===== src/rtl/mc_ctrl_fsm_pkg.sv =====
// ---------------------------------------------------------------------------
// mc_ctrl_fsm_pkg : opcodes, FSM state encoding, pcSrc / aluOp codes.
// Rev 1.0
// ---------------------------------------------------------------------------
`default_nettype none

package mc_ctrl_fsm_pkg;

  typedef enum logic [2:0] {
    S_FETCH  = 3'd0,
    S_DECODE = 3'd1,
    S_EXEC   = 3'd2,
    S_MEM    = 3'd3,
    S_WB     = 3'd4,
    S_HALT   = 3'd5,
    S_TRAP   = 3'd6
  } state_e;

  localparam logic [5:0] OPC_R    = 6'b100000;
  localparam logic [5:0] OPC_BNE  = 6'b010000;
  localparam logic [5:0] OPC_BEQ  = 6'b010001;
  localparam logic [5:0] OPC_J    = 6'b010010;
  localparam logic [5:0] OPC_ADDI = 6'b000000;
  localparam logic [5:0] OPC_SW   = 6'b000001;
  localparam logic [5:0] OPC_LW   = 6'b000010;
  localparam logic [5:0] OPC_HALT = 6'b111111;

  localparam logic [1:0] PCSRC_SEQ = 2'b00;
  localparam logic [1:0] PCSRC_BR  = 2'b01;
  localparam logic [1:0] PCSRC_RS  = 2'b10;
  localparam logic [1:0] PCSRC_JMP = 2'b11;

  localparam logic [2:0] ALU_ADD = 3'd0;
  localparam logic [2:0] ALU_SUB = 3'd1;

  function automatic logic op_legal(input logic [5:0] op);
    case (op)
      OPC_R, OPC_BNE, OPC_BEQ, OPC_J,
      OPC_ADDI, OPC_SW, OPC_LW, OPC_HALT: op_legal = 1'b1;
      default:                            op_legal = 1'b0;
    endcase
  endfunction

endpackage

`default_nettype wire


===== src/rtl/mc_ctrl_fsm_alu_dec.sv =====
// ---------------------------------------------------------------------------
// mc_ctrl_fsm_alu_dec : R-type func -> {ALU op, jr flag}.
// Rev 1.0
// ---------------------------------------------------------------------------
`default_nettype none

module mc_ctrl_fsm_alu_dec #(
  parameter int FUNC_W = 6
) (
  input  logic [FUNC_W-1:0] func,
  output logic [2:0]        alu_op,
  output logic              is_jr
);

  // func 0..6 map straight onto ALU codes; everything above is jr
  assign alu_op = func[2:0];
  assign is_jr  = (func > FUNC_W'(6));

endmodule

`default_nettype wire


===== src/rtl/mc_ctrl_fsm.sv =====
// ---------------------------------------------------------------------------
// mc_ctrl_fsm : multicycle FETCH/DECODE/EXEC/MEM/WB controller, shared memory port.
// Rev 1.0
// ---------------------------------------------------------------------------
`default_nettype none

module mc_ctrl_fsm
  import mc_ctrl_fsm_pkg::*;
#(
  parameter int OP_W    = 6,
  parameter int FUNC_W  = 6,
  parameter int ALUOP_W = 3,
  parameter int TIMEOUT = 16
) (
  input  logic               clk,
  input  logic               reset,
  input  logic [OP_W-1:0]    opcode,
  input  logic [FUNC_W-1:0]  func,
  input  logic               zeroflag,
  input  logic               mem_ready,
  output logic               irWrite,
  output logic               pcWrite,
  output logic               iorD,
  output logic               regWrite,
  output logic               memRead,
  output logic               memWrite,
  output logic               memToReg,
  output logic               aluSrc,
  output logic               regDst,
  output logic [1:0]         pcSrc,
  output logic [ALUOP_W-1:0] aluOp,
  output logic               halted,
  output logic               trap,
  output logic               trap_cause
);

  localparam int               CNT_W    = $clog2(TIMEOUT + 1);
  localparam logic [CNT_W-1:0] CNT_LAST = CNT_W'(TIMEOUT - 1);

  state_e              state_q, state_d;
  logic [OP_W-1:0]     op_q, op_d;
  logic [FUNC_W-1:0]   func_q, func_d;
  logic [CNT_W-1:0]    wait_cnt_q, wait_cnt_d;
  logic                halted_q, halted_d;
  logic                trap_q, trap_d;
  logic                cause_q, cause_d;

  logic [5:0]          op6;
  logic [2:0]          dec_alu_op;
  logic                dec_is_jr;
  logic [2:0]          alu3;
  logic                timed_out;
  logic                taken;

  assign op6       = 6'(op_q);
  assign timed_out = (wait_cnt_q == CNT_LAST) && !mem_ready;

  mc_ctrl_fsm_alu_dec #(.FUNC_W(FUNC_W)) u_alu_dec (
    .func   (func_q),
    .alu_op (dec_alu_op),
    .is_jr  (dec_is_jr)
  );

  always_ff @(posedge clk or posedge reset) begin
    if (reset) begin
      state_q    <= S_FETCH;
      op_q       <= '0;
      func_q     <= '0;
      wait_cnt_q <= '0;
      halted_q   <= 1'b0;
      trap_q     <= 1'b0;
      cause_q    <= 1'b0;
    end else begin
      state_q    <= state_d;
      op_q       <= op_d;
      func_q     <= func_d;
      wait_cnt_q <= wait_cnt_d;
      halted_q   <= halted_d;
      trap_q     <= trap_d;
      cause_q    <= cause_d;
    end
  end

  always_comb begin
    state_d    = state_q;
    op_d       = op_q;
    func_d     = func_q;
    wait_cnt_d = '0;
    halted_d   = halted_q;
    trap_d     = trap_q;
    cause_d    = cause_q;
    irWrite    = 1'b0;
    pcWrite    = 1'b0;
    iorD       = 1'b0;
    regWrite   = 1'b0;
    memRead    = 1'b0;
    memWrite   = 1'b0;
    memToReg   = 1'b1;
    aluSrc     = 1'b0;
    regDst     = 1'b1;
    pcSrc      = PCSRC_SEQ;
    alu3       = ALU_ADD;
    taken      = 1'b0;

    case (state_q)
      S_FETCH: begin
        memRead = 1'b1;
        if (mem_ready) begin
          irWrite = 1'b1;
          pcWrite = 1'b1;
          state_d = S_DECODE;
        end else if (timed_out) begin
          state_d = S_TRAP;
          trap_d  = 1'b1;
          cause_d = 1'b1;
        end else begin
          wait_cnt_d = wait_cnt_q + 1'b1;
        end
      end

      S_DECODE: begin
        op_d   = opcode;
        func_d = func;
        if (!op_legal(6'(opcode))) begin
          state_d = S_TRAP;
          trap_d  = 1'b1;
          cause_d = 1'b0;
        end else if (6'(opcode) == OPC_HALT) begin
          state_d  = S_HALT;
          halted_d = 1'b1;
        end else begin
          state_d = S_EXEC;
        end
      end

      S_EXEC: begin
        state_d = S_FETCH;
        case (op6)
          OPC_R: begin
            if (dec_is_jr) begin
              pcWrite = 1'b1;
              pcSrc   = PCSRC_RS;
            end else begin
              alu3    = dec_alu_op;
              state_d = S_WB;
            end
          end
          OPC_ADDI, OPC_LW, OPC_SW: begin
            aluSrc  = 1'b1;
            state_d = (op6 == OPC_ADDI) ? S_WB : S_MEM;
          end
          OPC_BEQ, OPC_BNE: begin
            alu3    = ALU_SUB;
            taken   = (op6 == OPC_BEQ) ? zeroflag : !zeroflag;
            pcWrite = taken;
            pcSrc   = taken ? PCSRC_BR : PCSRC_SEQ;
          end
          OPC_J: begin
            pcWrite = 1'b1;
            pcSrc   = PCSRC_JMP;
          end
          default: state_d = S_FETCH;
        endcase
      end

      S_MEM: begin
        // request is held every cycle until the memory acknowledges it
        iorD     = 1'b1;
        memRead  = (op6 == OPC_LW);
        memWrite = (op6 == OPC_SW);
        if (mem_ready) begin
          state_d = (op6 == OPC_LW) ? S_WB : S_FETCH;
        end else if (timed_out) begin
          state_d = S_TRAP;
          trap_d  = 1'b1;
          cause_d = 1'b1;
        end else begin
          wait_cnt_d = wait_cnt_q + 1'b1;
        end
      end

      S_WB: begin
        regWrite = 1'b1;
        if (op6 == OPC_LW) begin
          regDst   = 1'b0;
          memToReg = 1'b0;
        end else if (op6 == OPC_ADDI) begin
          regDst = 1'b0;
        end
        state_d = S_FETCH;
      end

      S_HALT, S_TRAP: state_d = state_q;

      default: state_d = S_FETCH;
    endcase
  end

  assign aluOp      = ALUOP_W'(alu3);
  assign halted     = halted_q;
  assign trap       = trap_q;
  assign trap_cause = cause_q;

endmodule

`default_nettype wire

===== config.mk =====
export PLATFORM = asap7
export DESIGN_NAME = mc_ctrl_fsm
export DESIGN_NICKNAME = d
export VERILOG_FILES = /design/src/rtl/mc_ctrl_fsm_pkg.sv /design/src/rtl/mc_ctrl_fsm_alu_dec.sv /design/src/rtl/mc_ctrl_fsm.sv
export SDC_FILE = /design/constraint.sdc
export NUM_CORES = 1
export LEC_CHECK = 0
export ABC_AREA = 1
export BUFFER_PORTS_ARGS = -buffer_cell BUFx4_ASAP7_75t_R
export CAP_MARGIN = 20
export CORE_MARGIN = 0.75
export CORE_UTILIZATION = 40
export CORNER = BC
export CTS_CLUSTER_SIZE = 40
export DETAILED_ROUTE_END_ITERATION = 12
export PLACE_DENSITY_LB_ADDON = 0.3
export SLEW_MARGIN = 15
export SYNTH_ARGS = -nofsm -noshare
export SYNTH_HDL_FRONTEND = slang
export SYNTH_SLANG_ARGS = --single-unit

===== constraint.sdc =====
# times in ps, capacitances in fF
create_clock -name clk -period 235 [get_ports clk]
set_input_delay 35.25 -clock clk [delete_from_list [all_inputs] [get_ports clk]]
set_output_delay 35.25 -clock clk [all_outputs]
set_load 1 [all_outputs]

Word-level counts from Yosys, hierarchy flattened
Cells that the tools add are included.

word-level totals
  bits in registers = 23
  input port bits = 16

operators by class
  $add $sub $neg = 1
  $lt $le $gt $ge = 1
  eq/ne operators = 23
  mux-type cells = 45
  reductions and logical operators = 14

operator list
  cell                                                                    number
  6-bit by 5-bit equality test with 1-bit output (second input constant)  6
  3-bit two-way mux                                                       10
  1-bit two-way mux                                                       21
  6-bit equality test (second input constant)                             3
  5-bit two-way mux                                                       3
  3-bit one-hot mux with 5 select lines                                   1
  6-bit by 1-bit equality test with 1-bit output (second input constant)  2
  6-bit by 2-bit equality test with 1-bit output (second input constant)  2
  6-bit zero test                                                         2
  3-bit one-hot mux with 2 select lines                                   2
  3-bit equality test (second input constant)                             3
  1-bit one-hot mux with 2 select lines                                   4
  8-bit OR reduction                                                      1
  3-bit by 2-bit equality test with 1-bit output (second input constant)  2
  6-bit by 3-bit > comparator with 1-bit output (second input constant)   1
  2-bit one-hot mux with 3 select lines                                   1
  2-bit OR reduction                                                      3
  5-bit by 1-bit adder with 5-bit output (second input constant)          1
  5-bit by 4-bit equality test with 1-bit output (second input constant)  1
  2-bit two-way mux                                                       2
  2-bit != test (second input constant)                                   2
  4-bit AND reduction                                                     1
  3-bit by 1-bit equality test with 1-bit output (second input constant)  1
  3-bit zero test                                                         1
  other kinds (7)                                                         8

Longest topological paths before layout
Gate-level depths: netlist of run 1.

  depth after elaboration = 6
  depth in mapped cells = 7
  gate-level depth less buffers = 7

Modules after synthesis
From an unflattened synthesis of run 1, not the netlist that was laid out.

unflattened totals
  cells, all modules = 191
  area, all modules = 24.684 µm²

by module, submodules not included
  module               instances  cells each  area an instance (µm²)
  mc_ctrl_fsm          1          185         23.867
  mc_ctrl_fsm_alu_dec  1          6           0.816

Worst setup path after synthesis of run 1
OpenSTA, ideal clock, no wires.

  path type = reg2out
  from = register state_q[1]
  to = output pcWrite
  arrival = 151.7 ps
  data required time = 199.8 ps
  slack = 48.0 ps
  cell stages (with the launch flop) = 7
  buffers on the path = 1
  cells stage by stage = DFFASRHQNx1 -> INVx3 -> AND3x1 -> BUFx6f -> AND3x1 -> AOI21x1 -> NAND3x1

on the way
  longest elaborated chain between the ends = 2

RTL lines
  what                                                                                      line                text
  start: declaration                                                                        mc_ctrl_fsm.sv:40   state_e state_q, state_d;
  start signal: assignment                                                                  mc_ctrl_fsm.sv:74   state_q <= state_d;
  3-bit by 2-bit equality test with 1-bit output / 3-bit zero test (equally long branches)  mc_ctrl_fsm.sv:105  case (state_q)
  1-bit one-hot mux with 2 select lines (*)                                                 mc_ctrl_fsm.sv:105
  end: declaration                                                                          mc_ctrl_fsm.sv:22   output logic pcWrite,

Mark *: on every way between the ends. The rest lies on a longest branch, timed or not.

Worst setup path after layout of run 1
  from = register op_q[1] (netlist: op6[1])
  to = output pcSrc[1]

on the way
  longest elaborated chain between the ends = 4

RTL lines
  what                                            line                text
  start: declaration                              mc_ctrl_fsm.sv:41   logic [OP_W-1:0] op_q, op_d;
  start signal: assignment                        mc_ctrl_fsm.sv:75   op_q <= op_d;
  6-bit by 5-bit equality test with 1-bit output  mc_ctrl_fsm.sv:138  case (op6)
  2-bit OR reduction                              mc_ctrl_fsm.sv:138
  2-bit one-hot mux with 3 select lines (*)       mc_ctrl_fsm.sv:138
  2-bit two-way mux (*)                           mc_ctrl_fsm.sv:105
  end: declaration                                mc_ctrl_fsm.sv:30   output logic [1:0] pcSrc,

Marked as above.

==> results of run 1 <==
-- sequential cells by signal, indices dropped and copies added, names as in the netlist --
name	count
func_q	6
halted	1
op6	6
state_q	3
trap	1
trap_cause	1
wait_cnt_q	5
-- report_power, final --
part	total [mW]	switching, mW	internal (mW)
clock	0.0925	0.0462	0.0463
combinational	0.492	0.269	0.222
sequential	0.250	0.0491	0.201
-- timing repair --
item	CTS	global route
setup endpoints to repair	3	6
resized for setup	1	12
pin swaps	1	8
hold buffers	0	0
setup buffers	3	2
-- cell usage in the layout (no fill, tap or decap), types with 2 or more instances in the layout --
cell,Yosys,final
TIEHIx1,1,23
AOI21x1,8,8
BUFx6f,3,2
NOR3x1,3,3
INVx1,22,21
INVx3,3,3
OAI21x1,8,8
AO21x1,15,15
BUFx4f,1,3
BUFx4,0,28
NAND2x2,4,6
AND2x2,6,6
BUFx3,0,10
NAND3x1,7,7
NOR2x1,30,27
DFFASRHQNx1,23,23
NOR2x2,0,3
BUFx2,1,3
INVx2,2,3
NAND2x1,23,21
AND3x1,10,9
-- per-stage QoR --
step                      setup TNS (ps)  hold slack, ps  worst slack [ps]  utilization, %  cell area, sq um
after global routing              -3.422           11.57            -2.108           54.52             30.05
after detailed placement               0           37.57             26.69           52.06             28.69
final                                  0           13.76             4.756           54.52             30.05
after floorplan                        0           35.89             48.05               -             23.95
after CTS                              0           12.90            0.2583           53.47             29.47
after global placement                 0           37.51             28.91           52.06             28.69
-- Yosys cell counts --
library cell / n
OR2x2: 1
INVx4: 1
DFFASRHQNx1: 23
NOR3x1: 3
AND3x4: 1
AOI21x1: 8
AOI211x1: 1
AND3x1: 10
INVx1: 22
INVx3: 3
NAND2x2: 4
OR3x1: 1
XOR2x2: 1
NAND2x1: 23
NAND3x1: 7
AND4x1: 1
OAI21x1: 8
BUFx6f: 3
BUFx2: 1
AND2x2: 6
NOR2x1: 30
TIEHIx1: 1
INVx2: 2
BUFx4f: 1
AO21x1: 15
-- worst max-delay path by stage --
| stage | from | end | slack, ps | cells past startpoint |
|---|---|---|---|---|
| 2_1_floorplan | state_q[1] | pcWrite | 48 | 6 |
| 3_3_place_gp | op6[2] | aluOp[0] | 29 | 7 |
| 3_5_place_dp | op6[2] | aluOp[0] | 27 | 7 |
| 4_1_cts | op6[3] | pcSrc[1] | 0.3 | 7 |
| 5_1_grt | op6[1] | pcSrc[1] | -2 | 7 |
| 6_report | op6[1] | pcSrc[1] | 5 | 7 |
-- worst reg2reg max path: cells and delay by family, from the launching register on --
kind | cells | stage delay (ps)
buf+inv | 3 | 65
flops | 1 | 56
simple gates | 2 | 39
compound gates | 1 | 19
-- per-layer routing --
metal	GRT usage, %	up-vias	share of wire (%)
M2	16.33	849	46
M1	-	658	-
M6	0	0	0
M7	0	-	0
M3	10.99	64	43
M5	2.495	0	4.2
M4	0.9322	17	6.5
-- layout make-up --
cell class / instances / area (sq um)
timing repair buffer: 43 / 4.374
tap: 54 / 1.575
multi-input combinational: 120 / 12.52
clock buffer: 4 / 0.4520
inverter: 28 / 1.400
sequential: 23 / 8.719
fill: 332 / 25.06
tie: 23 / 1.006
-- cell families (layout without fill, tap and decap cells) --
logic type | Yosys count | in the layout | synth area share [%]
other cells | 1 | 23 | 0.1902
simple gates | 87 | 87 | 37.86
xor+xnor | 1 | 1 | 0.6975
buf+inv | 33 | 75 | 8.751
flops | 23 | 23 | 37.92
compound gates | 32 | 32 | 14.58
==> qor.txt, run 1 <==
Delay-heaviest family, CP: simple AND/OR/NAND/NOR gates
Worst setup EP type: primary output
Die width: 9.081 um
CP Data Required Time: 200 ps
Core area: 55.11 sq um
CP Launch Type: flip-flop
Leak pwr: 16.45 nW
Endpoints failing setup: 0
Final ANT Viol Nets: 0
Root Buffer: BUFx2
Htree depth: 1
Port bufs: 32
DRC viols: 0
DR vias/cell: 5.383
Die H: 9.081 um
Largest net degree at the start of global routing: 27
TritonCTS clock tree: built
Die footprint: 82.46 sq um
Sequential fraction of the synthesis area: 37.92%
Starting density of the core: 41.72%
Main area contributors after synthesis: DFFASRHQNx1 38%, NOR2x1 11%, NAND2x1 8.8%, AO21x1 5.7%, NAND3x1 4.9%
Minimum clock period: 230.2 ps
DRT M2 WL: 177 um
Routed wl M4: 25 um
GRT Resource Usage Total: 6.265%
Buffer and inverter count on the worst path: 2
Final WL: 384 um
Clock latency on the worst-skew pair: 36 ps
Worst EP arrival: 195 ps
Top-area cell type share of the netlist area: 37.92%
Post-synthesis cell count: 177
Hold Path End: func_q[0]
Final #Nets: 258
CTS sink cnt: 23
Pwr Total: 0.8342 mW
Status: finished clean
ANT cells: 0
Std cell rows: 27
DRT iter0 DRCs: 48
Max VDD drop: 4.985 mV
Ports: 33
Post-synth top area cell: DFFASRHQNx1
Overflow after GRT: 0
Clock-pin slew of the registers on the worst-case setup and hold paths: 29 ps
Dpl hpwl: 311.2 um
RSZ-0062 raised after global routing: true
Period utilization: 97.98%
Critical R2R Capture: state_q[2]
Routed len/inst: 1.302 um
R2R Path Start: state_q[0]
Delay of the slowest critical-path stage: 54 ps
M3 routed WL: 164 um
Vias: 1,588
Worst hold path class: in -> reg
Worst slew pin tran: 143.5 ps
Synth Area per Inst: 0.1299 sq um
CTS max path bufs: 2
Slew HR: 55.17%
Total CTS buffers: 3
First-pass GRT wire length: 652 um
Final Hold Fails: 0
Crit-path cells: NAND2x1 -> NOR2x2 -> NAND3x1 -> INVx1 -> AND2x2 -> AO21x1 -> BUFx4f
Ys Warns: 1
Post-Synthesis Cell Area: 22.99 sq um
Hold Crit Depth: 2
Worst Reg-to-Reg Cells: 6
Hold path startpoint: func[0]
Area grow syn2layout: 30.69%
Crit Path Category: reg -> out
Synth Register Bits: 23
Max FO, Critical Path: 3
Share of layout cells above drive strength 1: 30.29%
Register-to-register setup slack: 45 ps
PwrDens: 27,760 nW/um^2
Vias in the first global route: 1,490
GPL Wtd Cong: 0.5412
Drt pass-1 iters: 2
Slowest library cell on the worst path: DFFASRHQNx1
Maximum clock rate: 4343 MHz
Count of different cell masters after synthesis: 25
Max-Cap Viols: 0
Finished Layout Cells: 295
Max Slew Vio Count: 0
Clock skew: 3.072 ps
Placed insts: 286
Note: power is estimated with default switching activity, not from simulation.
==> run 2: changes to the inputs <==
--- a/config.mk
+++ b/config.mk
@@ -5,7 +5,6 @@
 export SDC_FILE = /design/constraint.sdc
 export NUM_CORES = 1
 export LEC_CHECK = 0
-export ABC_AREA = 1
 export BUFFER_PORTS_ARGS = -buffer_cell BUFx4_ASAP7_75t_R
 export CAP_MARGIN = 20
 export CORE_MARGIN = 0.75
==> qor.txt, run 2 <==
Starting density of the core: 40.49% (-1.2 points)
Core area: 53.54 sq um (-2.9%)
Endpoints failing setup: 0 (unchanged)
First-pass GRT wire length: 682 um (+4.6%)
Minimum clock period: 231.9 ps (+1.632 ps)
Psw: 0.3243 mW (-11%)
Clock-pin slew of the registers on the worst-case setup and hold paths: 32 ps (+3 ps)
Die H: 8.862 um (-2.4%)
Std cell rows: 27 (unchanged)
Die footprint: 78.54 sq um (-4.8%)
Slew HR: 56.46% (+1.3 points)
Final ANT Viol Nets: 0 (unchanged)
Synth Area per Inst: 0.1364 sq um (+5.0%)
Top post-synthesis cells by count: 23 x DFFASRHQNx1, 17 x NAND2x1, 15 x INVx1
Final WL: 409 um (+6.5%)
Vias: 1,723 (+8.5%)
Post-DP Area: 27.29 sq um (-4.9%)
Ports: 33 (unchanged)
Top-area cell type share of the netlist area: 40.22% (+2.3 points)
Largest family of logic cells by synthesized area: simple AND/OR/NAND/NOR gates
Port bufs: 32 (unchanged)
Vias in the first global route: 1,568 (+5.2%)
Period utilization: 98.67% (+0.69 points)
DRC viols: 0 (unchanged)
Dpl hpwl: 302.9 um (-2.7%)
Post-CTS Hold Buffers: 0 (unchanged)
Synth Register Bits: 23 (unchanged)
Post-synth top area cell: DFFASRHQNx1
Routed len/inst: 1.445 um (+11%)
Die width: 8.862 um (-2.4%)
Main area contributors after synthesis: DFFASRHQNx1 40%, NAND2x1 6.9%, OA21x2 6.6%, AND3x1 5.6%, AND2x2 4.8%
Adder-cell share of the synthesized area: 0% (unchanged)
M3 routed WL: 182 um (+11%)
Pwr Total: 0.8408 mW (+0.79%)
Area grow syn2layout: 33.56%
Share of layout cells above drive strength 1: 43.67% (+13 points)
GRT Resource Usage Total: 6.659% (+0.39 points)
Sw frac: 38.57% (-5.1 points)
Final core occ: 54.09% (-0.44 points)
Max VDD drop: 5.004 mV (+0.37%)
Drt pass-1 iters: 3 (+1)
Finished Cell Area: 28.96 sq um (-3.6%)
Sequential fraction of the synthesis area: 40.22% (+2.3 points)
Worst slew pin tran: 139.3 ps (-4.145 ps)
Max FO, Critical Path: 7 (+4)
Dominant synthesized flop cell: DFFASRHQNx1
CTS max path bufs: 2 (unchanged)
Largest net degree at the start of global routing: 28 (+3.7%)
Routed wl M4: 37 um (+48%)
Complex-gate fraction of the synthesized area: 17.28% (+2.7 points)
Reg power frac: 32.5% (+2.5 points)
Setup WS pre-CTS: 35.85 ps (+9.156 ps)
Most frequent cells in the layout: 31 x BUFx4, 23 x DFFASRHQNx1, 23 x TIEHIx1
Status: finished clean
Maximum clock rate: 4313 MHz (-0.70%)
Area share of and/or/nand/nor cells after synthesis: 32.08% (-5.8 points)
Finished Layout Cells: 283 (-4.1%)
Clock power frac: 8.2% (-2.9 points)
Placed insts: 264 (-7.7%)
Total CTS buffers: 3 (unchanged)
Multi-input gate area: 11.53 sq um (-7.9%)
ANT cells: 0 (unchanged)
Ys Warns: 1 (unchanged)
Ys async rst share: 100.0% (unchanged)
Internal power: 0.5164 mW (+10%)
Register area: 8.719 sq um (unchanged)
Crit Path Category: reg -> out
Count of different cell masters after synthesis: 35 (+40%)
Most numerous cell in the Yosys netlist: DFFASRHQNx1
CP Data Required Time: 200 ps (about the same)
RSZ-0062 raised after global routing: true
DRT M2 WL: 178 um (+0.56%)
PwrDens: 29,040 nW/um^2 (+4.6%)
Overflow after GRT: 0 (unchanged)
GPL Wtd Cong: 0.5417 (about the same)
Final #Nets: 246 (-4.7%)
Max-Cap Viols: 0 (unchanged)
Final Hold Fails: 0 (unchanged)
CTS sink cnt: 23 (unchanged)
TritonCTS clock tree: built
Worst EP arrival: 197 ps (+2 ps)
Xor/xnor share of the synthesized area: 3.766% (+3.1 points)
Post-Synthesis Cell Area: 21.68 sq um (-5.7%)
Max Slew Vio Count: 0 (unchanged)
Layout fillers: 321 (-3.3%)
Worst hold path class: in -> reg
CP Launch Type: flip-flop
Worst setup EP type: primary output
Final setup margin: 3.125 ps (-1.632 ps)
Leak pwr: 16.63 nW (+1.1%)
Post-synthesis cell count: 159 (-10%)
Clock latency on the worst-skew pair: 37 ps (about the same)
Combinational fraction of design power: 59.3% (+0.4 points)
DR vias/cell: 6.088 (+13%)
Clock skew: 4.342 ps (+1.271 ps)
Commonest non-fill, non-tap cell in the layout: BUFx4
DRT iter0 DRCs: 41 (-15%)
Htree depth: 1 (unchanged)
Root Buffer: BUFx2
## run 2: cell families after synthesis
| logic type | after synthesis |
|---|---|
| and+or+nand+nor | 72 |
| AOI/OAI and AO/OA | 34 |
| buffers and inverters | 24 |
| DFF | 23 |
| xor gates and xnor gates | 5 |
| other | 1 |
## run 2: area by class of cell
class | count | area share, %
clock buffers | 3 | 0.7553
clock inverters | 1 | 0.3021
inverters | 16 | 2.518
multi-input cells | 111 | 39.83
flip-flops and latches | 23 | 30.11
well taps | 54 | 5.438
tie cells | 23 | 3.474
repair buffers | 52 | 17.57
## run 2: metal layers
| layer | up-vias | global-route usage, % | share of wire [%] |
|---|---|---|---|
| M7 | - | 0 | 0 |
| M2 | 945 | 16.96 | 44 |
| M1 | 666 | - | - |
| M6 | 0 | 0 | 0 |
| M4 | 12 | 1.429 | 9.0 |
| M3 | 100 | 12.10 | 44 |
| M5 | 0 | 2.053 | 2.4 |
## run 2: critical path, cell delays in order (launching register included)
cell,delay (ps)
DFFASRHQNx1,61
INVx1,15
AND4x1,28
BUFx3,16
NAND3x1,10
NOR2x1,9
BUFx4,18
## run 2: what timing repair did
item,CTS,global route
gates resized for setup,0,3
setup buffers,4,11
pin swaps,0,3
setup endpoints to repair,5,4
hold endpoints to repair,0,0
## run 2: stage by stage
stage | TNS [ps] | hold WS, ps
after floorplan | 0 | 35.93
after global placement | 0 | 37.62
after detailed placement | 0 | 37.65
after CTS | -0.06853 | 14.72
after global routing | -6.876 | 12.81
final | 0 | 14.36
## run 2: path summary, 6_finish.rpt
check,cells after the start,endpoint,startpoint,slack (ps)
max,6,aluOp[2],op6[5],3
min,2,func_q[0],func[0],14
max reg2reg,6,trap,state_q[0],49
min reg2reg,1,halted,halted,38
max in group asynchronous,2,state_q[2],reset,178
min in group asynchronous,2,halted,reset,34
## run 2: power by group through the flow
stage          Clock (mW)  Sequential, mW  Combinational [mW]
5_1_grt            0.0735           0.278               0.523
3_3_place_gp            0           0.292               0.418
3_5_place_dp            0           0.293               0.419
2_1_floorplan           0           0.277               0.364
4_1_cts            0.0698           0.276               0.452
6_report           0.0685           0.273               0.499
==> run 3: changes to the inputs <==
--- a/config.mk
+++ b/config.mk
@@ -13,6 +13,7 @@
 export CTS_CLUSTER_SIZE = 40
 export DETAILED_ROUTE_END_ITERATION = 12
 export PLACE_DENSITY_LB_ADDON = 0.3
+export REMOVE_ABC_BUFFERS = 1
 export SLEW_MARGIN = 15
 export SYNTH_ARGS = -nofsm -noshare
 export SYNTH_HDL_FRONTEND = slang
==> qor.txt, run 3 (synthesis gave the netlist of run 2 again) <==
Status: finished clean
Std cell rows: 27 (unchanged)
Final Hold Fails: 0 (unchanged)
Clock-pin slew of the registers on the worst-case setup and hold paths: 31 ps (about the same)
Post-CTS Hold Buffers: 0 (unchanged)
Core area: 53.54 sq um (unchanged)
Largest net degree at the start of global routing: 28 (unchanged)
Port bufs: 32 (unchanged)
Drt pass-1 iters: 3 (unchanged)
CTS max path bufs: 2 (unchanged)
Most used cell, CP: AND2x2
Clock skew: 3.727 ps (-0.6155 ps)
Most frequent cells in the layout: 32 x BUFx4, 23 x DFFASRHQNx1, 23 x TIEHIx1
Root Buffer: BUFx2
Worst slew pin tran: 141.7 ps (+2.399 ps)
Max Slew Vio Count: 0 (unchanged)
Setup Total Neg Slack: 0 ps (unchanged)
Routed len/inst: 1.489 um (+3.1%)
R2R Path Start: state_q[0]
Slowest library cell on the worst path: DFFASRHQNx1
Delay of the slowest critical-path stage: 54 ps (-8 ps)
First-pass GRT wire length: 700 um (+2.6%)
Psw: 0.3214 mW (-0.89%)
Worst hold path class: in -> reg
Hold path startpoint: func[4]
Period utilization: 98.36% (-0.31 points)
DRT M2 WL: 166 um (-6.7%)
Die width: 8.862 um (unchanged)
CP Data Required Time: 200 ps (about the same)
Die H: 8.862 um (unchanged)
TritonCTS clock tree: built
WP depth: 5 (-1)
M3 routed WL: 214 um (+18%)
Vias: 1,691 (-1.9%)
CP Launch Type: flip-flop
Max VDD drop: 5.951 mV (+19%)
Combinational fraction of design power: 57.9% (-1.4 points)
Crit Path Category: reg -> out
Clock latency on the worst-skew pair: 37 ps (about the same)
Htree depth: 1 (unchanged)
Max-Cap Viols: 0 (unchanged)
Worst Reg-to-Reg Cells: 6 (unchanged)
Commonest non-fill, non-tap cell in the layout: BUFx4
ANT cells: 0 (unchanged)
Minimum clock period: 231.1 ps (-0.7297 ps)
DRC viols: 0 (unchanged)
Setup WS pre-CTS: 35.85 ps (+0.005000 ps)
Starting density of the core: 40.49% (unchanged)
DRT iter0 DRCs: 27 (-34%)
Routed wl M4: 22 um (-41%)
CTS sink cnt: 23 (unchanged)
Overflow after GRT: 0 (unchanged)
Final setup margin: 3.854 ps (+0.7297 ps)
Endpoints failing setup: 0 (unchanged)
Die footprint: 78.54 sq um (unchanged)
Vias in the first global route: 1,600 (+2.0%)
Ports: 33 (unchanged)
Sw frac: 37.26% (-1.3 points)
Hold Path End: func_q[4]
Leak pwr: 16.57 nW (-0.35%)
GRT Resource Usage Total: 6.961% (+0.30 points)
Maximum clock rate: 4326 MHz (+0.32%)
Critical R2R Capture: trap
Buffer and inverter count on the worst path: 1 (-2)
Layout fillers: 291 (-9.3%)
Area grow syn2layout: 33.76%
Reg power frac: 31.3% (-1.2 points)
Crit-path cells: OR3x1 -> AND2x2 -> AO32x1 -> AND2x2 -> BUFx4
Final WL: 420 um (+2.7%)
Clock power frac: 10.8% (+2.6 points)
Register-to-register setup slack: 48 ps (about the same)
PwrDens: 29,750 nW/um^2 (+2.5%)
GPL Wtd Cong: 0.5264 (-2.8%)
Max FO, Critical Path: 3 (-4)
Share of layout cells above drive strength 1: 43.42% (-0.25 points)
Internal power: 0.5412 mW (+4.8%)
Hold Crit Depth: 2 (unchanged)
Final #Nets: 245 (-0.41%)
Total CTS buffers: 3 (unchanged)
Final ANT Viol Nets: 0 (unchanged)
Slew HR: 55.71% (-0.75 points)
Delay-heaviest family, CP: simple AND/OR/NAND/NOR gates
DR vias/cell: 5.996 (-1.5%)
Dpl hpwl: 316.7 um (+4.6%)
Worst setup EP type: primary output
Worst EP arrival: 196 ps (about the same)
-- run 3: power groups by stage --
| stage | registers (mW) | logic, mW | clock network (mW) |
|---|---|---|---|
| finish | 0.270 | 0.499 | 0.0934 |
| floorplan | 0.304 | 0.314 | 0 |
| CTS | 0.274 | 0.461 | 0.0945 |
| global route | 0.274 | 0.523 | 0.0989 |
| detailed placement | 0.290 | 0.420 | 0 |
| global placement | 0.290 | 0.420 | 0 |
-- run 3: how the worst max path moves through the flow --
stage | to | slack (ps) | startpoint
final | aluOp[0] | 4 | func_q[1]
after global routing | aluOp[0] | -0.6 | func_q[1]
after global placement | pcSrc[1] | 36 | op6[2]
after CTS | pcSrc[1] | -0.3 | op6[5]
after floorplan | trap | 11 | state_q[1]
after detailed placement | pcSrc[1] | 36 | op6[2]
-- run 3: metal layers --
layer / track usage (%) / share of wire [%] / vias to the layer above
M6: 0 / 0 / 0
M4: 1.588 / 5.2 / 24
M2: 14.82 / 40 / 923
M1: - / - / 666
M7: 0 / 0 / -
M3: 14.72 / 51 / 78
M5: 2.553 / 4.3 / 0
-- run 3: stage by stage --
stage	area (sq um)	utilization [%]	cells	hold WS (ps)	power, mW
2_1_floorplan	21.96	-	173	35.93	0.6181
3_3_place_gp	27.29	50.98	264	37.04	0.7098
3_5_place_dp	27.29	50.98	264	37.41	0.7106
4_1_cts	28.27	52.81	274	14.94	0.8289
5_1_grt	29.00	54.17	282	13.22	0.8958
6_report	29.00	54.17	282	14.11	0.8627
-- run 3: final cells by class --
type	instances	area (sq um)	area share [%]
multi-input cells	111	11.55	39.82
flip-flops and latches	23	8.719	30.07
repair buffers	51	4.986	17.19
well taps	54	1.575	5.430
tie cells	23	1.006	3.469
inverters	16	0.7144	2.464
clock buffers	4	0.4520	1.559
-- run 3: timing repair --
| item | in CTS | in global routing |
|---|---|---|
| cloned | 0 | 0 |
| setup endpoints to repair | 4 | 3 |
| endpoints found under the hold margin | 0 | 0 |
| setup buffers | 6 | 8 |
| resized for setup | 0 | 2 |
| pin swaps | 0 | 3 |
